**config.mk**
```make
export PLATFORM = ihp-sg13g2
export DESIGN_NAME = regfile_sb
export DESIGN_NICKNAME = d
export VERILOG_FILES = /design/src/rtl/regfile_pkg.sv /design/src/rtl/regfile_scoreboard.sv /design/src/rtl/regfile_sb.sv
export SDC_FILE = /design/constraint.sdc
export NUM_CORES = 1
export LEC_CHECK = 0
export CORE_MARGIN = 24
export CORE_UTILIZATION = 30
export DETAILED_ROUTE_END_ITERATION = 6
export DONT_BUFFER_PORTS = 1
export MAX_ROUTING_LAYER = Metal4
export PLACE_DENSITY = 0.56
export SKIP_LAST_GASP = 1
export SLEW_MARGIN = 10
export SYNTH_ARGS = -nofsm -noshare
export SYNTH_HDL_FRONTEND = slang
export SYNTH_HIERARCHICAL = 1
export SYNTH_SLANG_ARGS = --single-unit
```
**constraint.sdc**
```tcl
create_clock -name clk -period 1.9 [get_ports clk]
set_input_delay 0.285 -clock clk [delete_from_list [all_inputs] [get_ports clk]]
set_output_delay 0.285 -clock clk [all_outputs]
set_load 0.05 [all_outputs]
```
**src/rtl/regfile_pkg.sv**
```systemverilog
// regfile_pkg: shared register-file sizing and the hardwired zero register index
package regfile_pkg;
  localparam int RF_DATA_W = 8;
  localparam int RF_ADDR_W = 3;
  localparam int REG_ZERO = 0;
endpackage

```
**src/rtl/regfile_scoreboard.sv**
```systemverilog
// regfile_scoreboard: per-register busy bits with set-over-clear priority and a registered busy count
module regfile_scoreboard
  import regfile_pkg::*;
#(
  parameter int ADDR_W = RF_ADDR_W
) (
  input  logic                   clk,
  input  logic                   reset,
  input  logic                   set_en,
  input  logic [ADDR_W-1:0]      set_a,
  input  logic                   clr_en,
  input  logic [ADDR_W-1:0]      clr_a,
  output logic [2**ADDR_W-1:0]   busy_vec,
  output logic [ADDR_W:0]        busy_cnt
);
  localparam int DEPTH = 2**ADDR_W;
  logic [DEPTH-1:0] nxt;
  logic [ADDR_W:0] cnt;
  always_comb begin
    nxt = busy_vec;
    if (clr_en) nxt[clr_a] = 1'b0;
    // a new writer issued on the writeback edge keeps the register pending
    if (set_en) nxt[set_a] = 1'b1;
    nxt[REG_ZERO] = 1'b0;
    cnt = '0;
    for (int i = 0; i < DEPTH; i++) cnt = cnt + {{ADDR_W{1'b0}}, nxt[i]};
  end
  always_ff @(posedge clk or posedge reset)
    if (reset) begin
      busy_vec <= '0;
      busy_cnt <= '0;
    end else begin
      busy_vec <= nxt;
      busy_cnt <= cnt;
    end
endmodule

```
**src/rtl/regfile_sb.sv**
```systemverilog
// regfile_sb: 2R1W register file with zero register, busy-bit scoreboard and optional write-to-read bypass
module regfile_sb
  import regfile_pkg::*;
#(
  parameter int DATA_W = RF_DATA_W,
  parameter int ADDR_W = RF_ADDR_W,
  parameter int BYPASS = 1
) (
  input  logic              clk,
  input  logic              reset,
  input  logic              regwrite,
  input  logic [ADDR_W-1:0] wa,
  input  logic [DATA_W-1:0] wd,
  input  logic [ADDR_W-1:0] ra1,
  input  logic [ADDR_W-1:0] ra2,
  output logic [DATA_W-1:0] rd1,
  output logic [DATA_W-1:0] rd2,
  input  logic              issue_valid,
  input  logic [ADDR_W-1:0] issue_wa,
  output logic              busy1,
  output logic              busy2,
  output logic [ADDR_W:0]   busy_cnt
);
  localparam logic [ADDR_W-1:0] ZA = ADDR_W'(REG_ZERO);
  logic [DATA_W-1:0] regs [2**ADDR_W];
  logic [2**ADDR_W-1:0] busy_vec;
  logic wr, byp1, byp2;
  assign wr = regwrite && wa != ZA;
  always_ff @(posedge clk or posedge reset)
    if (reset) regs <= '{default: '0};
    else if (wr) regs[wa] <= wd;
  regfile_scoreboard #(.ADDR_W(ADDR_W)) u_sb (
    .clk(clk),
    .reset(reset),
    .set_en(issue_valid && issue_wa != ZA),
    .set_a(issue_wa),
    .clr_en(wr),
    .clr_a(wa),
    .busy_vec(busy_vec),
    .busy_cnt(busy_cnt)
  );
  always_comb begin
    byp1 = (BYPASS != 0) && wr && wa == ra1;
    byp2 = (BYPASS != 0) && wr && wa == ra2;
    rd1 = ra1 == ZA ? '0 : byp1 ? wd : regs[ra1];
    rd2 = ra2 == ZA ? '0 : byp2 ? wd : regs[ra2];
    busy1 = busy_vec[ra1] & ~byp1;
    busy2 = busy_vec[ra2] & ~byp2;
  end
endmodule

```
==> metrics.txt, run 1 <==
status finished with violations; cells after synthesis 418; sw frac 22.93%; TritonCTS buffer count 17; Antenna Cells 0; setup TNS 0 ns; clk slew on worst S/H paths 0.03 ns; Worst Setup Path Type input port to output port; Seq pwr share 48.0%; CTS tree done; Synth Area per Inst 19.06 um2; row count 42; Worst setup SP type input port; LEAKAGE 1142 nW; first-pass GRT wire length 25560 um; CP Capture Type output port; DR iter-0 viols 187; number of vias per cell 7.333; Synth Flop Type dfrbpq_1; worst path required time 1.62 ns; Unique masters post-synth 37; failing checks fanout limit; total wire length 16990 um; tap cells 0; # resized after CTS 0; Ys Warns 4; largest net degree at the start of global routing 33; WP buf/inv 1; Logic pwr share 16.9%; HPWL after DPL 11850 um; Clock Path Buffers 2; WP data arrival 1.21 ns; P per Cell Area 618.2 nW/um2; flops & latches, synth 66; # port buffers 0; grt total ovfl 0; root buffer cell buf_8; CTS HTree Levels 4; largest fanout on the critical path 14; GRT Total Usage 7.154%; fillcell total 1665; CTS sink count 66; Final ANT Viol Nets 0; vias 3168; Slew Limit Fails 0; fin crit share 78.94%; Max VDD drop 3991 uV; Clk pwr share 35.1%; CTS Hold Bufs 0; Die W 211.0 um; Slew HR 59.47%; number of antenna violations at the first check in global routing 0; number of post-CTS setup repair buffers 0; RSZ-0062 raised after global routing no; Crit-path slowest cell mux2_1; worst setup margin 0.4002 ns; Area growth syn-to-layout 5.443%; DP Worst Slack 0.1722 ns; Post-route DRC 0; DR WL/cell 39.32 um; Crit path max-delay family multiplexers; worst-margin pin slew 1.016 ns; Die Ht 211.0 um; total core area 25830 um2; Final setup viols 0; Fin Clk Skew 0.001624 ns; Post-Synthesis Cell Area 7967 um2; Clock Latency Late Sink 0.29 ns; Internal Dissipation 4.002 mW; layout cell share with drive strength beyond 1 9.491%; max-fanout violation count 1; Hold WC Path Type input port to flip-flop; number of global-route vias before repair 3372; f_max 0.6668 GHz; First-pass DRT Iterations 4; post-synthesis sequential area ratio 40.59%; min cycle time layout 1.500 ns; Max Cap Viol 0; Worst path max stage delay 0.35 ns; I/O pins 46; Final Hold Fails 0; # nets final 444; Final GP Congestion 0.6356; CP cell instances nor3_2, nand2b_2, nor4_2, buf_2, mux2_1; Die ar. 44500 um2; starting density of the core 30.84%; Psw 1.191 mW
[power groups by stage]
stage / Combinational, mW / Clock, mW / Sequential (mW)
final: 0.879 / 1.82 / 2.49
after detailed placement: 0.878 / 0 / 2.51
after global placement: 0.869 / 0 / 2.50
after floorplan: 0.815 / 0 / 2.44
after CTS: 0.885 / 1.84 / 2.49
after global routing: 0.958 / 1.91 / 2.52
[placed cells by master (no fill, tap or decap), types with 2 or more instances in the layout]
cell,netlist,layout
mux2_1,114,114
dfrbpq_1,66,66
inv_1,14,28
nand3_1,24,24
nand2_1,22,22
buf_16,2,16
buf_1,13,16
a22oi_1,15,15
o21ai_1,13,13
nand2b_1,9,9
nor2_1,9,9
a21oi_1,9,9
nand4_1,8,8
nor2b_2,8,8
nand3b_1,8,8
nor2b_1,7,7
nor3_1,7,7
a221oi_1,7,7
xor2_1,6,6
and2_1,5,5
xnor2_1,5,5
mux4_1,4,4
buf_2,9,4
nor4_2,3,3
and3_1,2,2
nor3_2,2,2
nand2b_2,2,2
a21o_2,2,2
or2_1,2,2
or3_1,2,2
tielo,1,2
[worst paths after layout]
check	start	end	slack, ns	cells after the start
worst max register to register	u_sb/busy_vec[1]$_DFF_PP0_	u_sb/busy_cnt[1]$_DFF_PP0_	0.61	8
min in group asynchronous	reset	u_sb/busy_cnt[2]$_DFF_PP0_	0.18	1
worst min register to register	regs[39]$_DFFE_PP0P_	regs[39]$_DFFE_PP0P_	0.33	1
worst min-delay path	wd[5]	regs[21]$_DFFE_PP0P_	0.12	1
max in group asynchronous	reset	regs[52]$_DFFE_PP0P_	1.06	3
worst max-delay path	wa[2]	rd1[3]	0.40	5
[worst register-to-register path, stage by stage, from the launching register on]
cell and delay (ns):
dfrbpq_1 0.19, inv_1 0.04, a21oi_1 0.13, or3_1 0.13
nand3_1 0.20, nand2_1 0.09, a22oi_1 0.10, nor4_2 0.17
xnor2_1 0.11
[final cells by class]
type	instances	area, um2	share of cell area (%)
flip-flops and latches	66	3233	38.49
clock inverters	14	76.20	0.9071
clock buffers	17	749.3	8.920
multi-input cells	298	4091	48.70
repair buffers	20	152.4	1.814
tie cells	2	14.52	0.1728
inverters	15	83.46	0.9935
[cell usage after synthesis, types with 2 or more instances]
library cell	instances	area, um2
dfrbpq_1	66	3233
a22oi_1	15	162.7
nand2b_2	2	29.03
nand3_1	24	217.7
nand3b_1	8	101.6
nand2_1	22	159.7
xnor2_1	5	72.58
mux4_1	4	152.4
a221oi_1	7	101.6
or3_1	2	25.40
xor2_1	6	87.09
buf_4	5	72.58
nor4_2	3	65.32
nor2b_2	8	101.6
or2_1	2	18.14
nor3_2	2	32.66
buf_8	9	212.3
nand2b_1	9	81.65
nor3_1	7	63.50
a21oi_1	9	81.65
mux2_1	114	2068
buf_1	13	94.35
and2_1	5	45.36
buf_2	9	81.65
nor2b_1	7	63.50
o21ai_1	13	117.9
nand4_1	8	87.09
buf_16	2	90.72
inv_1	14	76.20
a21o_2	2	29.03
and3_1	2	25.40
nor2_1	9	65.32
[through the flow]
step	instance area [um2]	cells	util, %	hold slack [ns]	total power [mW]
final	8401	432	32.52	0.1193	5.193
after global routing	8401	432	32.52	0.09861	5.388
after CTS	8401	432	32.52	0.1030	5.224
after detailed placement	7575	401	29.32	0.3206	3.386
after global placement	7575	401	29.32	0.3184	3.366
after floorplan	7974	419	-	0.3049	3.259
[sequential cells by signal, indices dropped and copies added, names as in the netlist]
signal         count
regs              56
u_sb/busy_vec      7
u_sb/busy_cnt      3
[cell families after synthesis]
group | synth area share (%)
AO/OA/AOI/OAI | 6.347
XOR/XNOR | 2.004
buffers and inverters | 7.971
flip-flops | 40.59
multiplexers | 27.88
other | 0.09110
AND/OR/NAND/NOR | 15.12
[routing by layer]
layer   wire, um  global-route usage, %
Metal5         0                      -
Metal2      8441                  11.79
Metal4       296                0.07834
Metal3      8248                  9.064
(Power assumes the default switching activity.)
==> run 2, diff against run 1 <==
==> constraint.sdc (replaced) <==
create_clock -name clk -period 1.55 [get_ports clk]
set_input_delay 0.2325 -clock clk [delete_from_list [all_inputs] [get_ports clk]]
set_output_delay 0.2325 -clock clk [all_outputs]
set_load 0.05 [all_outputs]
==> run 2 against run 1 <==
Net effect:
- the flow still finishes with violations (fanout limit)
- largest cell class unchanged
- register-to-register slack got worse by 0.33 ns
- combinational power rose by 43%
- highest routed layer unchanged
- global-route usage rose by 0.10 points
- critical path depth rose by 1
- first-iteration DRC count fell by 6.4%
==> metrics.txt, run 2 (synthesis results as in run 1) <==
placed cell count 424; Slew HR 84.98%; row count 42; commonest non-fill, non-tap cells in the layout 114 x mux2_1, 66 x dfrbpq_1, 27 x inv_1, 24 x nand3_1; Antenna Cells 0; Die W 211.0 um; Slew Limit Fails 0; Max Cap Viol 0; Clock Latency Late Sink 0.30 ns; min cycle time layout 1.415 ns; number of global-route vias before repair 3456; P per Cell Area 738.5 nW/um2; largest fanout on the critical path 14; largest net degree at the start of global routing 33; Metal2 WL 7956 um; layout cell share with drive strength beyond 1 12.97%; CP Capture Type output port; Hold WC Path Type input port to flip-flop; r2r startpoint u_sb/busy_vec[1]$_DFF_PP0_; R2R Path End u_sb/busy_cnt[1]$_DFF_PP0_; CTS sink count 66; WP data arrival 1.18 ns; commonest non-fill, non-tap cell in the layout mux2_1; clk slew on worst S/H paths 0.03 ns; CTS Hold Bufs 0; placed cell area 8009 um2; total core area 25830 um2; First-pass DRT Iterations 4; number of antenna violations at the first check in global routing 0; Die ar. 44500 um2; starting density of the core 30.84%; max-fanout violation count 1; Biggest register regs; f_max 0.7066 GHz; # nets final 467; fillcell total 1652; root buffer cell buf_8; GRT Total Usage 7.256%; Area growth syn-to-layout 10.89%; Final setup viols 0; # port buffers 0; failing checks fanout limit; worst-margin pin slew 0.3766 ns; number of vias per cell 7.007; setup TNS 0 ns; fin crit share 91.31%; Register Area 3233 um2; Worst path max stage delay 0.30 ns; Die Ht 211.0 um; worst path required time 1.32 ns; tap cells 0; Worst setup SP type input port; multi-input gate area in the final layout 4091 um2; CTS tree done; top flop regs regs x56, u_sb/busy_vec x7, u_sb/busy_cnt x3; Final GP Congestion 0.6224; hold path cells 1; # resized after CTS 0; grt total ovfl 0; CP cell instances nor3_2, nand2b_2, buf_1, nor4_2, buf_8, mux2_1; CP Capture Point rd1[6]; Post-route DRC 0; TritonCTS buffer count 17; Worst Setup Path Type input port to output port; routed wl Metal4 466 um; Max VDD drop 13250 uV; CTS HTree Levels 4; I/O pins 46; Final Hold Fails 0; Worst Setup SP wa[2]; status finished with violations; HPWL after DPL 11940 um; r2r setup slk 0.28 ns; first-pass GRT wire length 25920 um; vias 3188; r2r worst-path depth 8; Final ANT Viol Nets 0; total wire length 16690 um; DR WL/cell 36.68 um; RSZ-0062 raised after global routing no; Layout Cells excl Fill 455; DR iter-0 viols 175; Crit-path slowest cell mux2_1; Finished Cell Area 8834 um2; Fin Clk Skew 0.004338 ns; number of flip-flops in the largest register 56; LEAKAGE 1121 nW; number of post-CTS setup repair buffers 0; Metal3 routed WL 8265 um; Clock Path Buffers 2
[run 2: cell types whose count changed in the layout (fill, tap and decap cells not counted)]
cell	before	now
buf_1	16	22
buf_8	1	16
inv_2	1	2
inv_1	28	27
buf_4	0	3
buf_2	4	3
[run 2: report_power, final]
group          internal, mW  switching [mW]
registers              2.80           0.257
logic                 0.697           0.563
clock network          1.57           0.640
[run 2: critical path, delay by kind of cell]
family	cells	cell delay, ns
AND/OR/NAND/NOR	3	0.38
buffers and inverters	2	0.26
multiplexers	1	0.30
[run 2: metrics by stage]
stage                     power (mW)  hold WS (ns)  setup WS, ns  util, %
after CTS                      6.568       0.04577       0.08358    34.20
final                          6.524       0.06427        0.1347    34.20
after floorplan                3.998        0.3049    0.00002243        -
after global placement         4.309        0.3191       0.01969    31.00
after global routing           6.773       0.04235       0.03189    34.20
after detailed placement       4.334        0.3210      -0.04035    31.00
[run 2: how the worst min path moves through the flow]
stage,startpoint,end
after global placement,regs[12]$_DFFE_PP0P_,regs[12]$_DFFE_PP0P_
after CTS,wd[2],regs[2]$_DFFE_PP0P_
after detailed placement,regs[15]$_DFFE_PP0P_,regs[15]$_DFFE_PP0P_
after floorplan,regs[7]$_DFFE_PP0P_,regs[7]$_DFFE_PP0P_
final,wd[1],regs[41]$_DFFE_PP0P_
after global routing,wd[5],regs[37]$_DFFE_PP0P_
[run 2: routing by layer]
metal / up-vias / part of all wire (%) / GRT usage (%)
Metal2: 1508 / 48 / 11.77
Metal5: - / 0 / -
Metal3: 67 / 50 / 9.179
Metal1: 1613 / - / -
Metal4: 0 / 2.8 / 0.2840
[run 2: cell type report]
| class | count | area share, % |
|---|---|---|
| inverters | 15 | 0.9653 |
| multi-input cells | 298 | 46.31 |
| tie cells | 2 | 0.1643 |
| clock buffers | 17 | 8.482 |
| clock inverters | 14 | 0.8626 |
| repair buffers | 43 | 6.613 |
| flip-flops and latches | 66 | 36.60 |
==> run 3, diff against run 2 <==
--- a/config.mk
+++ b/config.mk
@@ -5,12 +5,13 @@
 export SDC_FILE = /design/constraint.sdc
 export NUM_CORES = 1
 export LEC_CHECK = 0
+export CORE_ASPECT_RATIO = 1.25
 export CORE_MARGIN = 24
 export CORE_UTILIZATION = 30
 export DETAILED_ROUTE_END_ITERATION = 6
 export DONT_BUFFER_PORTS = 1
 export MAX_ROUTING_LAYER = Metal4
-export PLACE_DENSITY = 0.56
+export PLACE_DENSITY_LB_ADDON = 0.2
 export SKIP_LAST_GASP = 1
 export SLEW_MARGIN = 10
 export SYNTH_ARGS = -nofsm -noshare
==> run 3 against run 2 <==
Net effect:
- the run still ends with fanout limit unresolved
- die area is 0.22% higher
- global-route usage is 0.12 points higher
- utilization is 0.11 points lower
- critical path depth stayed put
- sequential power hardly changed
- clock power hardly changed
- register-to-register slack worse by 0.06 ns
- clock skew is 0.0034 ns lower
- power is 0.10% higher
- critical path type unchanged
- critical endpoint is now rd2[4]
- largest cell class unchanged
==> metrics.txt, run 3 (synthesis results as in run 1) <==
number of antenna violations at the first check in global routing 0; number of global-route vias before repair 3329; tap cells 0; placed cell count 421; Fin Clk Skew 0.0009250 ns; DR iter-0 viols 182; CP Capture Point rd2[4]; worst path required time 1.32 ns; R2R Path End u_sb/busy_cnt[1]$_DFF_PP0_; r2r setup slk 0.22 ns; # port buffers 0; largest fanout on the critical path 14; LEAKAGE 1122 nW; Worst Setup SP wa[2]; status finished with violations; Final setup viols 0; GRT Total Usage 7.377%; Antenna Cells 0; TritonCTS buffer count 17; Final Hold Fails 0; WP data arrival 1.16 ns; Die W 193.8 um; CP Capture Type output port; f_max 0.7205 GHz; RSZ-0062 raised after global routing no; Worst Setup Path Type input port to output port; P per Cell Area 741.6 nW/um2; root buffer cell buf_8; Slew HR 70.41%; row count 47; I/O pins 46; # nets final 464; starting density of the core 30.83%; vias 3121; fillcell total 1658; commonest non-fill, non-tap cells in the layout 114 x mux2_1, 66 x dfrbpq_1, 27 x inv_1, 24 x nand3_1, 22 x nand2_1; Slew Limit Fails 0; Hold WC Path Type input port to flip-flop; Layout Cells excl Fill 452; HPWL after DPL 12210 um; Final GP Congestion 0.5874; First-pass DRT Iterations 4; first-pass GRT wire length 25250 um; Biggest register regs; fin crit share 89.54%; number of post-CTS setup repair buffers 0; largest net degree at the start of global routing 33; hold path cells 1; total wire length 17140 um; Final Util 34.08%; total core area 25840 um2; r2r startpoint u_sb/busy_vec[3]$_DFF_PP0_; clk slew on worst S/H paths 0.03 ns; CTS Hold Bufs 0; DP Worst Slack -0.06591 ns; min cycle time layout 1.388 ns; max-fanout violation count 1; worst setup margin 0.1621 ns; number of vias per cell 6.905; DR WL/cell 37.93 um; Max VDD drop 11630 uV; Die Ht 230.2 um; Area growth syn-to-layout 10.54%; failing checks fanout limit; Clock Path Buffers 2; grt total ovfl 0; Final ANT Viol Nets 0; number of flip-flops in the largest register 56; r2r worst-path depth 9; commonest non-fill, non-tap cell in the layout mux2_1; worst-margin pin slew 0.7418 ns; # resized after CTS 0; CTS tree done; CTS HTree Levels 4; layout cell share with drive strength beyond 1 13.05%; CTS sink count 66; Die ar. 44600 um2; top flop regs regs x56, u_sb/busy_vec x7, u_sb/busy_cnt x3; Worst setup SP type input port; Clock Latency Late Sink 0.29 ns; Post-route DRC 0; Max Cap Viol 0
-- run 3: power breakdown --
group	total (mW)	internal [mW]	switching, mW
combinational	1.26	0.698	0.565
sequential	3.05	2.80	0.253
clock	2.22	1.57	0.649
-- run 3: area by class of cell --
type	instances	area (um2)	share of cell area (%)
Clock inverter	14	76.20	0.8653
Inverter	15	85.28	0.9683
Tie cell	2	14.52	0.1648
Multi-Input combinational cell	298	4091	46.46
Clock buffer	17	749.3	8.508
Timing Repair Buffer	40	557.0	6.325
Sequential cell	66	3233	36.71
-- run 3: metal layers --
layer	GRT usage (%)	routed length, um	vias up
Metal1	-	-	1606
Metal2	13.96	9570	1463
Metal3	7.997	7237	52
Metal4	0	336	0
Metal5	-	0	-
-- run 3: through the flow --
step           instance area [um2]  hold slack (ns)  TNS (ns)  power (mW)
6_report                      8807          0.05961         0       6.531
5_1_grt                       8807          0.02057         0       6.773
4_1_cts                       8807          0.04849         0       6.576
3_5_place_dp                  7982           0.3184   -0.1312       4.339
3_3_place_gp                  7982           0.3174  -0.05108       4.325
2_1_floorplan                 7998           0.3049         0       3.998
-- run 3: worst min-delay path by stage --
stage | start | endpoint
global route | wd[1] | regs[1]$_DFFE_PP0P_
finish | wd[3] | regs[11]$_DFFE_PP0P_
CTS | wd[1] | regs[9]$_DFFE_PP0P_
floorplan | regs[7]$_DFFE_PP0P_ | regs[7]$_DFFE_PP0P_
global placement | regs[15]$_DFFE_PP0P_ | regs[15]$_DFFE_PP0P_
detailed placement | regs[7]$_DFFE_PP0P_ | regs[7]$_DFFE_PP0P_
-- run 3: worst max-delay path, stage by stage --
cell	delay, ns
nor3_2	0.02
nand2b_2	0.10
buf_1	0.10
nor4_2	0.16
buf_1	0.20
mux2_1	0.33
